File: config.mk
export PLATFORM = asap7
export DESIGN_NAME = alu_muldiv
export DESIGN_NICKNAME = d
export VERILOG_FILES = /design/src/rtl/alu_pkg.sv /design/src/rtl/muldiv_iter.sv /design/src/rtl/alu_muldiv.sv
export SDC_FILE = /design/constraint.sdc
export NUM_CORES = 1
export LEC_CHECK = 0
export BUFFER_PORTS_ARGS = -buffer_cell BUFx2_ASAP7_75t_R
export CORE_UTILIZATION = 45
export CORNER = TC
export DETAILED_ROUTE_END_ITERATION = 10
export GPL_ROUTABILITY_DRIVEN = 1
export PLACE_DENSITY = 0.69
export SYNTH_ARGS = -nofsm -noshare
export SYNTH_HDL_FRONTEND = slang
export SYNTH_HIERARCHICAL = 1
export SYNTH_MINIMUM_KEEP_SIZE = 0
export SYNTH_SLANG_ARGS = --single-unit
File: constraint.sdc
# times in ps, capacitances in fF
create_clock -name clk -period 1660 [get_ports clk]
set_input_delay 83 -clock clk [delete_from_list [all_inputs] [get_ports clk]]
set_output_delay 83 -clock clk [all_outputs]
set_load 10 [all_outputs]
File: src/rtl/alu_pkg.sv
// Shared op-code, FSM state and decode helpers for the registered RV32 ALU
// with iterative multiply/divide.
package alu_pkg;

    localparam int OP_W = 5;

    typedef enum logic [OP_W-1:0] {
        OP_ADD    = 5'd0,
        OP_SUB    = 5'd1,
        OP_AND    = 5'd2,
        OP_OR     = 5'd3,
        OP_XOR    = 5'd4,
        OP_SLT    = 5'd5,
        OP_SLTU   = 5'd6,
        OP_SLL    = 5'd7,
        OP_SRL    = 5'd8,
        OP_SRA    = 5'd9,
        OP_MUL    = 5'd16,
        OP_MULH   = 5'd17,
        OP_MULHSU = 5'd18,
        OP_MULHU  = 5'd19,
        OP_DIV    = 5'd20,
        OP_DIVU   = 5'd21,
        OP_REM    = 5'd22,
        OP_REMU   = 5'd23
    } alu_op_e;

    typedef enum logic [1:0] {
        ST_IDLE,
        ST_MUL,
        ST_DIV
    } state_e;

    // Codes 16..23 form the RV32M group
    function automatic logic is_multicycle(input logic [OP_W-1:0] op);
        return op[4] && !op[3];
    endfunction

    function automatic logic is_div(input logic [OP_W-1:0] op);
        return is_multicycle(op) && op[2];
    endfunction

endpackage

File: src/rtl/muldiv_iter.sv
// One-bit-per-cycle shift-add multiplier and restoring divider working on
// operand magnitudes, with the sign fix applied to the final step's value.
module muldiv_iter
    import alu_pkg::*;
#(
    parameter int DATA_WIDTH = 32
) (
    input  logic                  clk,
    input  logic                  rst_n,
    input  logic                  flush,
    input  logic                  start,
    input  logic [OP_W-1:0]       op,
    input  logic [DATA_WIDTH-1:0] op1,
    input  logic [DATA_WIDTH-1:0] op2,
    output logic                  busy,
    output logic                  done,
    output logic [DATA_WIDTH-1:0] result
);

    localparam int N     = DATA_WIDTH;
    localparam int CNT_W = $clog2(DATA_WIDTH);

    state_e             state_q, state_d;
    logic [CNT_W-1:0]   cnt_q, cnt_d;
    logic [N-1:0]       hi_q, hi_d, lo_q, lo_d, opnd_q, opnd_d;
    logic               neg_q, neg_d, neg_r_q, neg_r_d, sel_q, sel_d;

    logic               s1, s2;
    logic [N-1:0]       mag1, mag2;
    logic [N:0]         mul_sum;
    logic [N-1:0]       mul_hi_n, mul_lo_n;
    logic [N:0]         rem_sh;
    logic [N-1:0]       rem_diff;
    logic               ge;
    logic [N-1:0]       div_r_n, div_q_n;
    logic [2*N-1:0]     prod, prod_fix;
    logic [N-1:0]       quot_fix, rem_fix;

    always_comb begin
        s1   = op1[N-1] && (op == OP_MULH || op == OP_MULHSU || op == OP_DIV || op == OP_REM);
        s2   = op2[N-1] && (op == OP_MULH || op == OP_DIV || op == OP_REM);
        mag1 = s1 ? -op1 : op1;
        mag2 = s2 ? -op2 : op2;

        // Multiply: hi accumulates, lo shifts the multiplier out and the product in
        mul_sum  = {1'b0, hi_q} + (lo_q[0] ? {1'b0, opnd_q} : '0);
        mul_hi_n = mul_sum[N:1];
        mul_lo_n = {mul_sum[0], lo_q[N-1:1]};

        // Divide: hi is the partial remainder, lo shifts dividend out and quotient in
        rem_sh   = {hi_q, lo_q[N-1]};
        rem_diff = rem_sh[N-1:0] - opnd_q;
        ge       = rem_sh >= {1'b0, opnd_q};
        div_r_n  = ge ? rem_diff : rem_sh[N-1:0];
        div_q_n  = {lo_q[N-2:0], ge};

        prod     = {mul_hi_n, mul_lo_n};
        prod_fix = neg_q ? -prod : prod;
        quot_fix = neg_q ? -div_q_n : div_q_n;
        rem_fix  = neg_r_q ? -div_r_n : div_r_n;
    end

    always_comb begin
        state_d = state_q;
        cnt_d   = cnt_q;
        hi_d    = hi_q;
        lo_d    = lo_q;
        opnd_d  = opnd_q;
        neg_d   = neg_q;
        neg_r_d = neg_r_q;
        sel_d   = sel_q;
        if (flush) begin
            state_d = ST_IDLE;
            cnt_d   = '0;
        end else begin
            case (state_q)
                ST_IDLE: begin
                    if (start) begin
                        cnt_d = CNT_W'(N - 1);
                        hi_d  = '0;
                        neg_d = s1 ^ s2;
                        if (op[2]) begin
                            state_d = ST_DIV;
                            lo_d    = mag1;
                            opnd_d  = mag2;
                            neg_r_d = s1;
                            sel_d   = op[1];
                        end else begin
                            state_d = ST_MUL;
                            lo_d    = mag2;
                            opnd_d  = mag1;
                            neg_r_d = 1'b0;
                            sel_d   = (op[1:0] != 2'b00);
                        end
                    end
                end
                ST_MUL, ST_DIV: begin
                    hi_d = (state_q == ST_MUL) ? mul_hi_n : div_r_n;
                    lo_d = (state_q == ST_MUL) ? mul_lo_n : div_q_n;
                    if (cnt_q == '0) begin
                        state_d = ST_IDLE;
                    end else begin
                        cnt_d = cnt_q - CNT_W'(1);
                    end
                end
                default: state_d = ST_IDLE;
            endcase
        end
    end

    always_ff @(posedge clk or negedge rst_n) begin
        if (!rst_n) begin
            state_q <= ST_IDLE;
            cnt_q   <= '0;
            hi_q    <= '0;
            lo_q    <= '0;
            opnd_q  <= '0;
            neg_q   <= 1'b0;
            neg_r_q <= 1'b0;
            sel_q   <= 1'b0;
        end else begin
            state_q <= state_d;
            cnt_q   <= cnt_d;
            hi_q    <= hi_d;
            lo_q    <= lo_d;
            opnd_q  <= opnd_d;
            neg_q   <= neg_d;
            neg_r_q <= neg_r_d;
            sel_q   <= sel_d;
        end
    end

    assign busy   = (state_q != ST_IDLE);
    assign done   = busy && (cnt_q == '0) && !flush;
    assign result = (state_q == ST_MUL) ? (sel_q ? prod_fix[2*N-1:N] : prod_fix[N-1:0])
                                        : (sel_q ? rem_fix : quot_fix);

endmodule

File: src/rtl/alu_muldiv.sv
// Registered RV32 ALU with valid/ready handshake: single-cycle logic/arith ops
// plus an iterative RV32M unit, with result flags for the branch unit.
module alu_muldiv
    import alu_pkg::*;
#(
    parameter int DATA_WIDTH = 32,
    parameter int CTRL_WIDTH = 5
) (
    input  logic                  clk,
    input  logic                  rst_n,
    input  logic                  flush,
    input  logic                  in_valid,
    output logic                  in_ready,
    input  logic [DATA_WIDTH-1:0] op1,
    input  logic [DATA_WIDTH-1:0] op2,
    input  logic [CTRL_WIDTH-1:0] ctrl,
    output logic                  out_valid,
    input  logic                  out_ready,
    output logic [DATA_WIDTH-1:0] result,
    output logic                  zero,
    output logic                  lt,
    output logic                  ltu
);

    localparam int N    = DATA_WIDTH;
    localparam int SH_W = $clog2(DATA_WIDTH);
    localparam logic [N-1:0] MIN_NEG = {1'b1, {(N-1){1'b0}}};

    logic [OP_W-1:0] op;
    logic [SH_W-1:0] shamt;
    logic [N-1:0]    alu_res, iter_res;
    logic            lt_now, ltu_now, div_zero, div_ovf, special;
    logic            accept, out_fire, start, busy, done;

    logic            out_valid_q, out_valid_d;
    logic [N-1:0]    result_q, result_d;
    logic            zero_q, zero_d, lt_q, lt_d, ltu_q, ltu_d;
    logic            lt_pend_q, lt_pend_d, ltu_pend_q, ltu_pend_d;

    muldiv_iter #(.DATA_WIDTH(DATA_WIDTH)) u_iter (
        .clk    (clk),
        .rst_n  (rst_n),
        .flush  (flush),
        .start  (start),
        .op     (op),
        .op1    (op1),
        .op2    (op2),
        .busy   (busy),
        .done   (done),
        .result (iter_res)
    );

    assign in_ready = !busy && (!out_valid_q || out_ready) && !flush;
    assign accept   = in_valid && in_ready;
    assign out_fire = out_valid_q && out_ready;

    always_comb begin
        // Codes wider than the enum fall into the unlisted (pass op1) bucket
        op       = ((ctrl >> OP_W) == '0) ? ctrl[OP_W-1:0] : '1;
        shamt    = op2[SH_W-1:0];
        lt_now   = $signed(op1) < $signed(op2);
        ltu_now  = op1 < op2;
        div_zero = (op2 == '0);
        div_ovf  = (op1 == MIN_NEG) && (op2 == '1) && (op == OP_DIV || op == OP_REM);
        special  = is_div(op) && (div_zero || div_ovf);
        start    = accept && is_multicycle(op) && !special;

        case (op)
            OP_ADD:           alu_res = op1 + op2;
            OP_SUB:           alu_res = op1 - op2;
            OP_AND:           alu_res = op1 & op2;
            OP_OR:            alu_res = op1 | op2;
            OP_XOR:           alu_res = op1 ^ op2;
            OP_SLT:           alu_res = N'(lt_now);
            OP_SLTU:          alu_res = N'(ltu_now);
            OP_SLL:           alu_res = op1 << shamt;
            OP_SRL:           alu_res = op1 >> shamt;
            OP_SRA:           alu_res = $unsigned($signed(op1) >>> shamt);
            // Only reached for divide-by-zero or signed overflow
            OP_DIV, OP_DIVU:  alu_res = div_zero ? '1 : op1;
            OP_REM, OP_REMU:  alu_res = div_zero ? op1 : '0;
            default:          alu_res = op1;
        endcase
    end

    always_comb begin
        out_valid_d = out_valid_q;
        result_d    = result_q;
        zero_d      = zero_q;
        lt_d        = lt_q;
        ltu_d       = ltu_q;
        lt_pend_d   = lt_pend_q;
        ltu_pend_d  = ltu_pend_q;
        if (flush) begin
            out_valid_d = 1'b0;
        end else if (done) begin
            out_valid_d = 1'b1;
            result_d    = iter_res;
            zero_d      = (iter_res == '0);
            lt_d        = lt_pend_q;
            ltu_d       = ltu_pend_q;
        end else if (accept && !start) begin
            out_valid_d = 1'b1;
            result_d    = alu_res;
            zero_d      = (alu_res == '0);
            lt_d        = lt_now;
            ltu_d       = ltu_now;
        end else begin
            if (out_fire) begin
                out_valid_d = 1'b0;
            end
            // Flags compare the operands as captured, not the iterated magnitudes
            if (start) begin
                lt_pend_d  = lt_now;
                ltu_pend_d = ltu_now;
            end
        end
    end

    always_ff @(posedge clk or negedge rst_n) begin
        if (!rst_n) begin
            out_valid_q <= 1'b0;
            result_q    <= '0;
            zero_q      <= 1'b0;
            lt_q        <= 1'b0;
            ltu_q       <= 1'b0;
            lt_pend_q   <= 1'b0;
            ltu_pend_q  <= 1'b0;
        end else begin
            out_valid_q <= out_valid_d;
            result_q    <= result_d;
            zero_q      <= zero_d;
            lt_q        <= lt_d;
            ltu_q       <= ltu_d;
            lt_pend_q   <= lt_pend_d;
            ltu_pend_q  <= ltu_pend_d;
        end
    end

    assign out_valid = out_valid_q;
    assign result    = result_q;
    assign zero      = zero_q;
    assign lt        = lt_q;
    assign ltu       = ltu_q;

endmodule

==> results of run 1 <==
[final cells by class]
class	count	share of cell area, %
flip-flops and latches	144	10.91
well taps	306	1.783
clock inverters	10	0.1806
inverters	240	2.106
tie cells	144	1.259
clock buffers	22	1.232
repair buffers	143	2.264
multi-input cells	3581	80.27
[cell families (layout without fill, tap and decap cells)]
group	Yosys count	count (layout)	share of synthesized area, %
flops	144	144	10.98
xor+xnor	377	377	12.16
other cells	2	144	0.01759
buf+inv	629	415	8.211
simple gates	1519	1519	28.27
compound gates	1596	1596	37.95
fa+ha+maj	89	89	2.407
[layer usage]
layer  global-route usage, %  routed length [um]  up-vias
M7                         0                   1        -
M2                     36.33                5337    25374
M6                    0.3796                  66        2
M1                         -                   -    15801
M5                     4.120                 680       46
M3                     32.07                8230     4971
M4                     7.042                3273      517
[power by group through the flow]
stage	Sequential, mW	Combinational (mW)	Clock [mW]
global route	0.206	1.13	0.138
floorplan	0.147	0.997	0
detailed placement	0.203	1.08	0
CTS	0.201	1.08	0.135
global placement	0.202	1.08	0
finish	0.203	1.10	0.135
[stage by stage]
stage	util (%)	area, sq um
finish	45.75	500.5
global route	45.75	500.5
CTS	45.75	500.5
detailed placement	45.10	493.4
global placement	45.10	493.4
floorplan	-	503.4
[state kept, by name, summed over array words and instances (netlist names)]
name / flops
zero: 1
u_iter/hi_q: 32
u_iter/cnt_q: 5
result: 32
ltu_pend_q: 1
u_iter/sel_q: 1
u_iter/neg_r_q: 1
lt: 1
u_iter/opnd_q: 32
u_iter/state_q: 2
lt_pend_q: 1
out_valid: 1
u_iter/neg_q: 1
u_iter/lo_q: 32
ltu: 1
[how the worst min path moves through the flow]
stage,from,endpoint,slack [ps],cells after the start
after floorplan,result[24]$_DFFE_PN0P_,result[24]$_DFFE_PN0P_,55,1
final,rst_n,u_iter/opnd_q[6]$_DFFE_PN0P_,11,1
after CTS,out_ready,out_valid$_DFFE_PN0P_,7,3
after detailed placement,result[19]$_DFFE_PN0P_,result[19]$_DFFE_PN0P_,59,1
after global placement,result[24]$_DFFE_PN0P_,result[24]$_DFFE_PN0P_,57,1
after global routing,rst_n,u_iter/opnd_q[6]$_DFFE_PN0P_,4,1
[cell usage in the layout (no fill, tap or decap), types with 95 or more instances in the layout]
cell and instances:
AND2x2 278, AND3x1 159, AND4x1 96, AO21x1 456
AOI21x1 102, BUFx2 108, DFFASRHQNx1 144, INVx1 237
NAND2x1 318, NOR2x1 129, OA211x2 247, OA21x2 278
OR2x2 132, OR3x1 191, OR4x1 95, TIEHIx1 144
XNOR2x2 284
[worst max-delay path, cell delays in order (launching register included)]
cell and delay, ps:
DFFASRHQNx1 98, XNOR2x2 50, AND4x1 46, AND5x1 55, AND3x1 32, OR4x1 28, AOI211x1 35, BUFx3 61
OR4x1 58, NAND2x1 20, AND4x1 106, AND4x1 64, AO21x1 23, XNOR2x2 25, AOI211x1 20, OR4x1 40
OR5x1 48, OR4x1 37, OA21x2 26, AOI22x1 14
==> reports/results.tsv, run 1 <==
metric	value	unit
run status	finished with violations	
failing checks	max-slew violations	
Avg Inst Size Synth	0.1141	sq um
Wirelength per Cell	3.832	um
placed cells	4558	
# rows	122	
static leakage	395.0	nW
max-slew violation count	24	
Finished Layout Cells	4590	
FMAX	1043	MHz
htree depth	4	
crit path launch	u_iter/opnd_q[29]$_DFFE_PN0P_	
Syn Std Cell Area	497.2	sq um
Area growth syn-to-layout	0.6541	%
min cycle time layout	959.1	ps
Pwr Total	1.441	mW
Bufs on Longest Clock Path	2	
crit path max fanout	34	
dpl hpwl	13.65	mm
Placer Congestion	0.7126	
R2R Setup Slk	701	ps
P_sw	0.7161	mW
crit start category	flip-flop	
antenna cells	0	
# resized after CTS	0	
Yosys reg bits	144	
Sequential Power Share	14.1	%
Final Hold Vio Count	0	
Least-Margin Pin Slew	324.9	ps
# IOs	111	
Max-slew headroom	-1.539	%
Area contributors post-synth	DFFASRHQNx1, XNOR2x2, AO21x1	
Hold WS	10.73	ps
vias in the first global route	38251	
Int Pwr	0.7247	mW
top-count cell post-synth	AO21x1	
CTS tree	built	
IO buf count	110	
final setup fails	0	
CP endpoint kind	flip-flop	
max_cap viols	0	
pin count of the biggest net entering global routing	126	
min setup slack post-route	700.9	ps
Sequential Area	54.59	sq um
Unique masters post-synth	52	
die area	0.001242	sq mm
sequential fraction of the synthesis area	10.98	%
Setup crit end	zero$_DFFE_PN0P_	
Setup TNS	0	ps
starting density of the core	45.45	%
asr flop ratio synth	100.0	%
core area	0.001094	sq mm
clock network power share	9.4	%
first-pass GRT wire length	24.57	mm
Total GRT Usage	16.32	%
CP required	1719	ps
Inserted Clock Buffers	17	
first-iteration detailed-routing DRC count	1543	
Worst Clk Skew	11.73	ps
Vias per Instance	10.18	
clock slew at reported path FFs	13	ps
clock latency on the worst-skew pair	90	ps
drc violations	0	
drt first pass iters	5	
RR Startpoint	u_iter/opnd_q[29]$_DFFE_PN0P_	
worst vdd ir	1.696	mV
RSZ-0062 raised after global routing	false	
Overflow after GRT	0	
antenna viol nets, final	0	
die width	35.24	um
Die Ht	35.24	um
Root Buffer	BUFx8	
clk sinks	144	
final worst-path cycle share	57.77	%
Final #Nets	4349	
Total Wirelength	17.59	mm
Critical R2R Capture	zero$_DFFE_PN0P_	
setup slack at placement	737.3	ps
Worst Hold Class	input port to asynchronous set/reset pin	
Syn Inst Count	4356	
area share of the largest cell type after synthesis	10.98	%
FILL cells	5855	
Switching Fraction	49.69	%
area taken by multi-input logic gates	401.7	sq um
Worst R2R Path Depth	19	
share of layout cells above drive strength 1	40.92	%
CTS Hold Bufs	0	
postcts setup bufs	0	
Setup CP Type	flip-flop to flip-flop	
total number of vias	46711	
Cell Pwr Density	2880	mW/mm^2
Commonest cells post-synth	AO21x1, BUFx2, NAND2x1	
Syn. warnings	33	
combinational group share of total power	76.5	%
Main synth FF type	DFFASRHQNx1	
critical path arrival	1018	ps
Yosys top cell by area	DFFASRHQNx1	
(Power assumes the default switching activity.)
==> run 2, diff against run 1 <==
--- a/config.mk
+++ b/config.mk
@@ -5,12 +5,13 @@
 export SDC_FILE = /design/constraint.sdc
 export NUM_CORES = 1
 export LEC_CHECK = 0
+export ABC_AREA = 1
 export BUFFER_PORTS_ARGS = -buffer_cell BUFx2_ASAP7_75t_R
 export CORE_UTILIZATION = 45
 export CORNER = TC
 export DETAILED_ROUTE_END_ITERATION = 10
 export GPL_ROUTABILITY_DRIVEN = 1
-export PLACE_DENSITY = 0.69
+export PLACE_DENSITY = 0.71
 export SYNTH_ARGS = -nofsm -noshare
 export SYNTH_HDL_FRONTEND = slang
 export SYNTH_HIERARCHICAL = 1
==> constraint.sdc (replaced) <==
# times in ps, capacitances in fF
create_clock -name clk -period 791 [get_ports clk]
set_input_delay 39.55 -clock clk [delete_from_list [all_inputs] [get_ports clk]]
set_output_delay 39.55 -clock clk [all_outputs]
set_load 10 [all_outputs]
==> run 2 against run 1 <==
The run now ends clean. Area after synthesis grew 17%. Critical path depth up 5. Via count increased by 8.5%. Clock power up 110%. Core utilization up 0.79 points. Clock skew rose by 17 ps. Non-clock buffer count grew 60. Sequential cell count unchanged. Final cell count rose by 30%. Critical path type unchanged. Largest power group unchanged. Count of clock-buffer cells in the layout shrank 4. Fmax is 24% higher.
==> reports/results.tsv, run 2 <==
metric	value	unit	change
# rows	132		+8.2%
Root Buffer	BUFx8		
htree depth	4		unchanged
grt M2 use	32.92	%	-3.4 points
Area growth syn-to-layout	2.547	%	
top-count cell post-synth	NAND2x1		
area share of the largest cell type after synthesis	13.89	%	+2.9 points
FMAX	1293	MHz	+24%
Setup TNS	0	ps	unchanged
asr flop ratio synth	100.0	%	unchanged
Cell Pwr Density	6769	mW/mm^2	+140%
GR Layer Usage M3	32.04	%	about the same
Syn Std Cell Area	579.9	sq um	+17%
vias in the first global route	43039		+13%
Worst Clk Skew	28.84	ps	+17.11 ps
Overflow after GRT	0		unchanged
drc violations	0		unchanged
final setup fails	0		unchanged
post-synthesis adder-cell area fraction	0.2087	%	-2.2 points
CP required	865	ps	-854 ps
CP delay by family, top	simple AND/OR/NAND/NOR gates		
main combinational cell family by area after synthesis	simple AND/OR/NAND/NOR gates		
IO buf count	110		unchanged
Least-Margin Pin Slew	265.6	ps	-59.32 ps
Main synth FF type	DFFASRHQNx1		
die area	0.001436	sq mm	+16%
Slowest cell on crit path	DFFASRHQNx1		
Commonest cells post-synth	NAND2x1, NOR2x1, INVx1		
drt first pass iters	7		+2
GR peak layer	M2		
Unique masters post-synth	49		-5.8%
most common cell after layout, fill and taps aside	NAND2x1		
run status	finished clean		
Bufs on Longest Clock Path	2		unchanged
RSZ-0062 raised after global routing	false		
Final #Nets	5684		+31%
Final Hold Vio Count	0		unchanged
Syn Inst Count	5528		+27%
crit path buf inv count	3		+2
Placer Congestion	0.7124		about the same
min cycle time layout	773.4	ps	-185.6 ps
antenna cells	0		unchanged
static leakage	438.0	nW	+11%
Total GRT Usage	15.65	%	-0.68 points
Setup CP Type	flip-flop to flip-flop		
share of layout cells above drive strength 1	19.43	%	-21 points
CP endpoint kind	flip-flop		
Area contributors post-synth	NAND2x1, NOR2x1, AOI21x1		
sequential fraction of the synthesis area	9.413	%	-1.6 points
clock latency on the worst-skew pair	101	ps	+11 ps
antenna viol nets, final	0		unchanged
fin util	46.54	%	+0.79 points
final worst-path cycle share	97.78	%	+40 points
Inserted Clock Buffers	17		unchanged
# IOs	111		unchanged
total number of vias	50678		+8.5%
max_cap viols	0		unchanged
commonest non-fill, non-tap cells in the layout	NAND2x1, NOR2x1, INVx1, AOI21x1, OAI21x1		
worst vdd ir	4.470	mV	+160%
core area	0.001278	sq mm	+17%
first-pass GRT wire length	27.09	mm	+10%
global-route track usage on M4	5.659	%	-1.4 points
Syn. warnings	33		unchanged
critical path arrival	848	ps	-171 ps
Avg Inst Size Synth	0.1049	sq um	-8.1%
# resized after CTS	0		unchanged
dpl hpwl	16.23	mm	+19%
Yosys reg bits	144		unchanged
Wirelength per Cell	3.246	um	-15%
pin count of the biggest net entering global routing	92		-27%
crit path max fanout	38		+12%
Worst Hold Class	input port to flip-flop		
Compound-Gate Fraction of Synth Area	34.03	%	-3.9 points
Max-slew headroom	17.00	%	+19 points
clock slew at reported path FFs	15	ps	+2 ps
post-synthesis simple-gate area fraction	39.24	%	+11 points
clk sinks	144		unchanged
R2R Setup Slk	18	ps	-683 ps
CP cell instances	BUFx6f, NOR2x1, XOR2x2, NAND2x1, NOR2x1, INVx1, OAI21x1, XOR2x2, INVx1, NAND2x1, NOR3x1, NAND2x1, OAI21x1, NAND2x1, AND2x2, OAI21x1, NAND2x1, OAI21x1, OR4x1, NOR2x1, AND3x1, AND5x1, NOR2x1, AOI21x1		
Die Ht	37.90	um	+7.5%
post-synthesis xor/xnor area fraction	7.113	%	-5.0 points
slowest stage delay, CP	58	ps	-48 ps
CTS tree	built		
crit start category	flip-flop		
Total Wirelength	19.31	mm	+9.8%
starting density of the core	45.38	%	-0.071 points
CP dominant cell by count	NAND2x1		
die width	37.90	um	+7.5%
first-iteration detailed-routing DRC count	1071		-31%
Vias per Instance	8.517		-16%
max-slew violation count	0		-100%
Yosys top cell by area	NAND2x1		
==> run 2: what timing repair did <==
item,CTS,global route
setup buffers,0,0
hold endpoints to repair,54,4
hold buffers,6,3
==> run 2: metal layers <==
metal  share of wire [%]  vias to the layer above  wire, um
M2                    30                    27308      5749
M6                 0.052                        4        10
M1                     -                    18045         -
M4                    16                      609      3092
M7                0.0052                        -         1
M3                    48                     4694      9345
M5                   5.8                       18      1114
==> run 2: final timing paths <==
kind | from | endpoint | cells after the start
max | u_iter/lo_q[0]$_DFFE_PN0P_ | zero$_DFFE_PN0P_ | 24
min | flush | u_iter/state_q[0]$_DFFE_PN0P_ | 4
max reg2reg | u_iter/lo_q[0]$_DFFE_PN0P_ | zero$_DFFE_PN0P_ | 24
min reg2reg | u_iter/lo_q[19]$_DFFE_PN0P_ | u_iter/lo_q[19]$_DFFE_PN0P_ | 1
max in group asynchronous | rst_n | u_iter/hi_q[5]$_DFFE_PN0P_ | 5
min in group asynchronous | rst_n | u_iter/hi_q[30]$_DFFE_PN0P_ | 3
==> run 2: where the power goes <==
part / leakage (nW) / internal, mW / switching, mW
clock network: 10.9 / 0.163 / 0.125
registers: 24.6 / 0.282 / 0.104
logic: 402 / 1.15 / 2.20
total: 438 / 1.60 / 2.43
==> run 2: cell families after synthesis <==
| family | Yosys count |
|---|---|
| xor+xnor | 257 |
| other cells | 2 |
| simple gates | 2371 |
| compound gates | 1760 |
| fa+ha+maj | 7 |
| flops | 144 |
| buf+inv | 987 |
==> run 2: final cells by class <==
type                    instances  area [sq um]
tie cells                     144         6.299
clock inverters                14         2.493
multi-input cells            4395         467.3
fillers                      6636         683.2
well taps                     331         9.652
inverters                     701         31.86
clock buffers                  18         5.511
repair buffers                203         16.94
flip-flops and latches        144         54.59
==> run 2: per-stage QoR <==
stage                     instances  setup slack, ps  hold slack, ps  area, sq um  power, mW
after floorplan                5670            71.13           18.39        586.1      3.219
after global placement         5908            44.86           61.89        585.6      3.659
after detailed placement       5908            37.65           63.63        585.6      3.675
after CTS                      5946            29.30           3.921        594.0      3.967
after global routing           5950            5.454           10.47        594.7      4.122
final                          5950            17.55           13.64        594.7      4.026
==> run 2: tightest hold or removal path, stage by stage <==
cell and delay (ps):
BUFx2 13, BUFx2 27, NOR2x1 18, AO21x1 21
==> run 3, diff against run 2 <==
--- a/config.mk
+++ b/config.mk
@@ -11,7 +11,7 @@
 export CORNER = TC
 export DETAILED_ROUTE_END_ITERATION = 10
 export GPL_ROUTABILITY_DRIVEN = 1
-export PLACE_DENSITY = 0.71
+export PLACE_DENSITY = 0.69
 export SYNTH_ARGS = -nofsm -noshare
 export SYNTH_HDL_FRONTEND = slang
 export SYNTH_HIERARCHICAL = 1
==> constraint.sdc (replaced) <==
# times in ps, capacitances in fF
create_clock -name clk -period 785 [get_ports clk]
set_input_delay 39.25 -clock clk [delete_from_list [all_inputs] [get_ports clk]]
set_output_delay 39.25 -clock clk [all_outputs]
set_load 10 [all_outputs]
==> run 3 against run 2 <==
Die area unchanged. Sequential power about the same. Clock skew increased by 5.6 ps. Via count increased by 0.26%. Total power increased by 1.9%. Design area increased by 0.32%. Count of clock-buffer cells in the layout decreased by 1. Non-clock buffer count increased by 11. Core utilization increased by 0.15 points. Critical endpoint unchanged. Largest cell class unchanged.
==> reports/results.tsv, run 3 (synthesis results as in run 2) <==
metric	value	unit	change
run status	finished clean		
static leakage	440.3	nW	+0.53%
die width	37.90	um	unchanged
FMAX	1306	MHz	+1.0%
first-iteration detailed-routing DRC count	1002		-6.4%
htree depth	4		unchanged
max_cap viols	0		unchanged
worst vdd ir	3.600	mV	-19%
Wirelength per Cell	3.294	um	+1.5%
clk sinks	144		unchanged
Max-slew headroom	19.00	%	+2.0 points
RSZ-0062 raised after global routing	false		
Final #Nets	5695		+0.19%
global-route track usage on M4	5.086	%	-0.57 points
share of layout cells above drive strength 1	19.59	%	+0.16 points
vias in the first global route	43129		+0.21%
Setup CP Type	flip-flop to flip-flop		
dpl hpwl	16.49	mm	+1.6%
antenna viol nets, final	0		unchanged
crit start category	flip-flop		
GR Layer Usage M3	33.07	%	+1.0 points
pin count of the biggest net entering global routing	95		+3.3%
Inserted Clock Buffers	17		unchanged
Root Buffer	BUFx8		
fin util	46.69	%	+0.15 points
Area growth syn-to-layout	2.879	%	
die area	0.001436	sq mm	unchanged
crit path max fanout	37		-2.6%
grt M2 use	33.94	%	+1.0 points
drc violations	0		unchanged
final worst-path cycle share	97.51	%	-0.27 points
Overflow after GRT	0		unchanged
clock latency on the worst-skew pair	106	ps	+4 ps
starting density of the core	45.38	%	unchanged
drt first pass iters	5		-2
GR peak layer	M2		
IO buf count	110		unchanged
postcts setup bufs	0		unchanged
first-pass GRT wire length	27.49	mm	+1.5%
Total GRT Usage	15.93	%	+0.28 points
# IOs	111		unchanged
Least-Margin Pin Slew	259.2	ps	-6.399 ps
Bufs on Longest Clock Path	2		unchanged
clock slew at reported path FFs	15	ps	about the same
most common cell after layout, fill and taps aside	NAND2x1		
Vias per Instance	8.524		about the same
Setup TNS	0	ps	unchanged
antenna cells	0		unchanged
# rows	132		unchanged
CTS tree	built		
CP endpoint kind	flip-flop		
commonest non-fill, non-tap cells in the layout	NAND2x1, NOR2x1, INVx1, AOI21x1, OAI21x1		
total number of vias	50810		+0.26%
min cycle time layout	765.4	ps	-8.010 ps
Cell Pwr Density	6876	mW/mm^2	+1.6%
Final Hold Vio Count	0		unchanged
Worst Hold Class	input port to asynchronous set/reset pin		
final setup fails	0		unchanged
critical path arrival	843	ps	-5 ps
core area	0.001278	sq mm	unchanged
CP required	862	ps	-3 ps
max-slew violation count	0		unchanged
Worst Clk Skew	34.48	ps	+5.631 ps
Die Ht	37.90	um	unchanged
Placer Congestion	0.7078		-0.65%
Total Wirelength	19.64	mm	+1.7%
-- run 3: cell count changes in the layout (fill, tap and decap cells not counted) --
cell / change
BUFx10: +1
INVx5: -1
CKINVDCx8: +3
CKINVDCx5p33: +1
BUFx3: +9
INVx4: +1
INVx8: -1
INVx3: -1
INVx6: -1
-- run 3: worst max-delay path, cell delays in order (launching register included) --
cell and delay [ps]:
DFFASRHQNx1 66, BUFx10 37, NOR2x1 42, XOR2x2 52, NAND2x1 22, NOR2x1 20
INVx1 22, AOI21x1 30, NOR2x1 24, NAND2x1 27, NAND2x1 19, NAND2x1 19
NOR3x1 31, NAND2x1 33, OAI21x1 31, NAND2x1 29, AND2x2 27, OAI21x1 11
NAND2x1 16, OAI21x1 19, OR4x1 37, NOR2x1 11, AND3x1 25, AND5x1 40
NOR2x1 16, AOI21x1 16
-- run 3: area by class of cell --
class | instances | area (sq um)
tie | 144 | 6.299
inverter | 701 | 31.86
sequential | 144 | 54.59
clock inverter | 15 | 3.426
multi-input combinational | 4395 | 467.3
tap | 331 | 9.652
fill | 6845 | 681.3
clock buffer | 17 | 5.307
timing repair buffer | 214 | 18.14
-- run 3: layer usage --
| metal | routed length [um] | vias up |
|---|---|---|
| M7 | 11 | - |
| M6 | 15 | 2 |
| M5 | 1037 | 12 |
| M4 | 3013 | 610 |
| M3 | 9669 | 4674 |
| M2 | 5891 | 27446 |
| M1 | - | 18066 |
-- run 3: per-stage QoR --
stage,hold slack (ps),setup WS (ps),power [mW],std cells,area [sq um]
floorplan,18.09,65.13,3.244,5670,586.1
global placement,64.08,43.31,3.733,5919,586.8
detailed placement,63.64,35.11,3.748,5919,586.8
CTS,0.6979,37.40,4.046,5959,596.1
global route,2.383,0.1490,4.202,5961,596.6
finish,4.535,19.56,4.102,5961,596.6
-- run 3: power breakdown --
part	total, mW	switching, mW	internal (mW)
combinational	3.42	2.25	1.18
clock	0.293	0.131	0.161
sequential	0.385	0.101	0.284
total	4.10	2.48	1.62
-- run 3: repair_timing --
item	4_1_cts	5_1_grt
resized for setup	0	0
hold buffers	8	1
hold endpoints to repair	57	1
setup endpoints to repair	0	0
-- run 3: worst paths after layout --
| path | startpoint | to | slack, ps | depth (start not counted) |
|---|---|---|---|---|
| max | u_iter/lo_q[0]$_DFFE_PN0P_ | zero$_DFFE_PN0P_ | 20 | 25 |
| max reg2reg | u_iter/lo_q[0]$_DFFE_PN0P_ | zero$_DFFE_PN0P_ | 20 | 25 |
| max in group asynchronous | rst_n | u_iter/opnd_q[25]$_DFFE_PN0P_ | 577 | 4 |
| min | rst_n | u_iter/hi_q[21]$_DFFE_PN0P_ | 5 | 3 |
| min reg2reg | u_iter/lo_q[19]$_DFFE_PN0P_ | u_iter/lo_q[19]$_DFFE_PN0P_ | 69 | 1 |
| min in group clk | flush | u_iter/state_q[0]$_DFFE_PN0P_ | 6 | 4 |
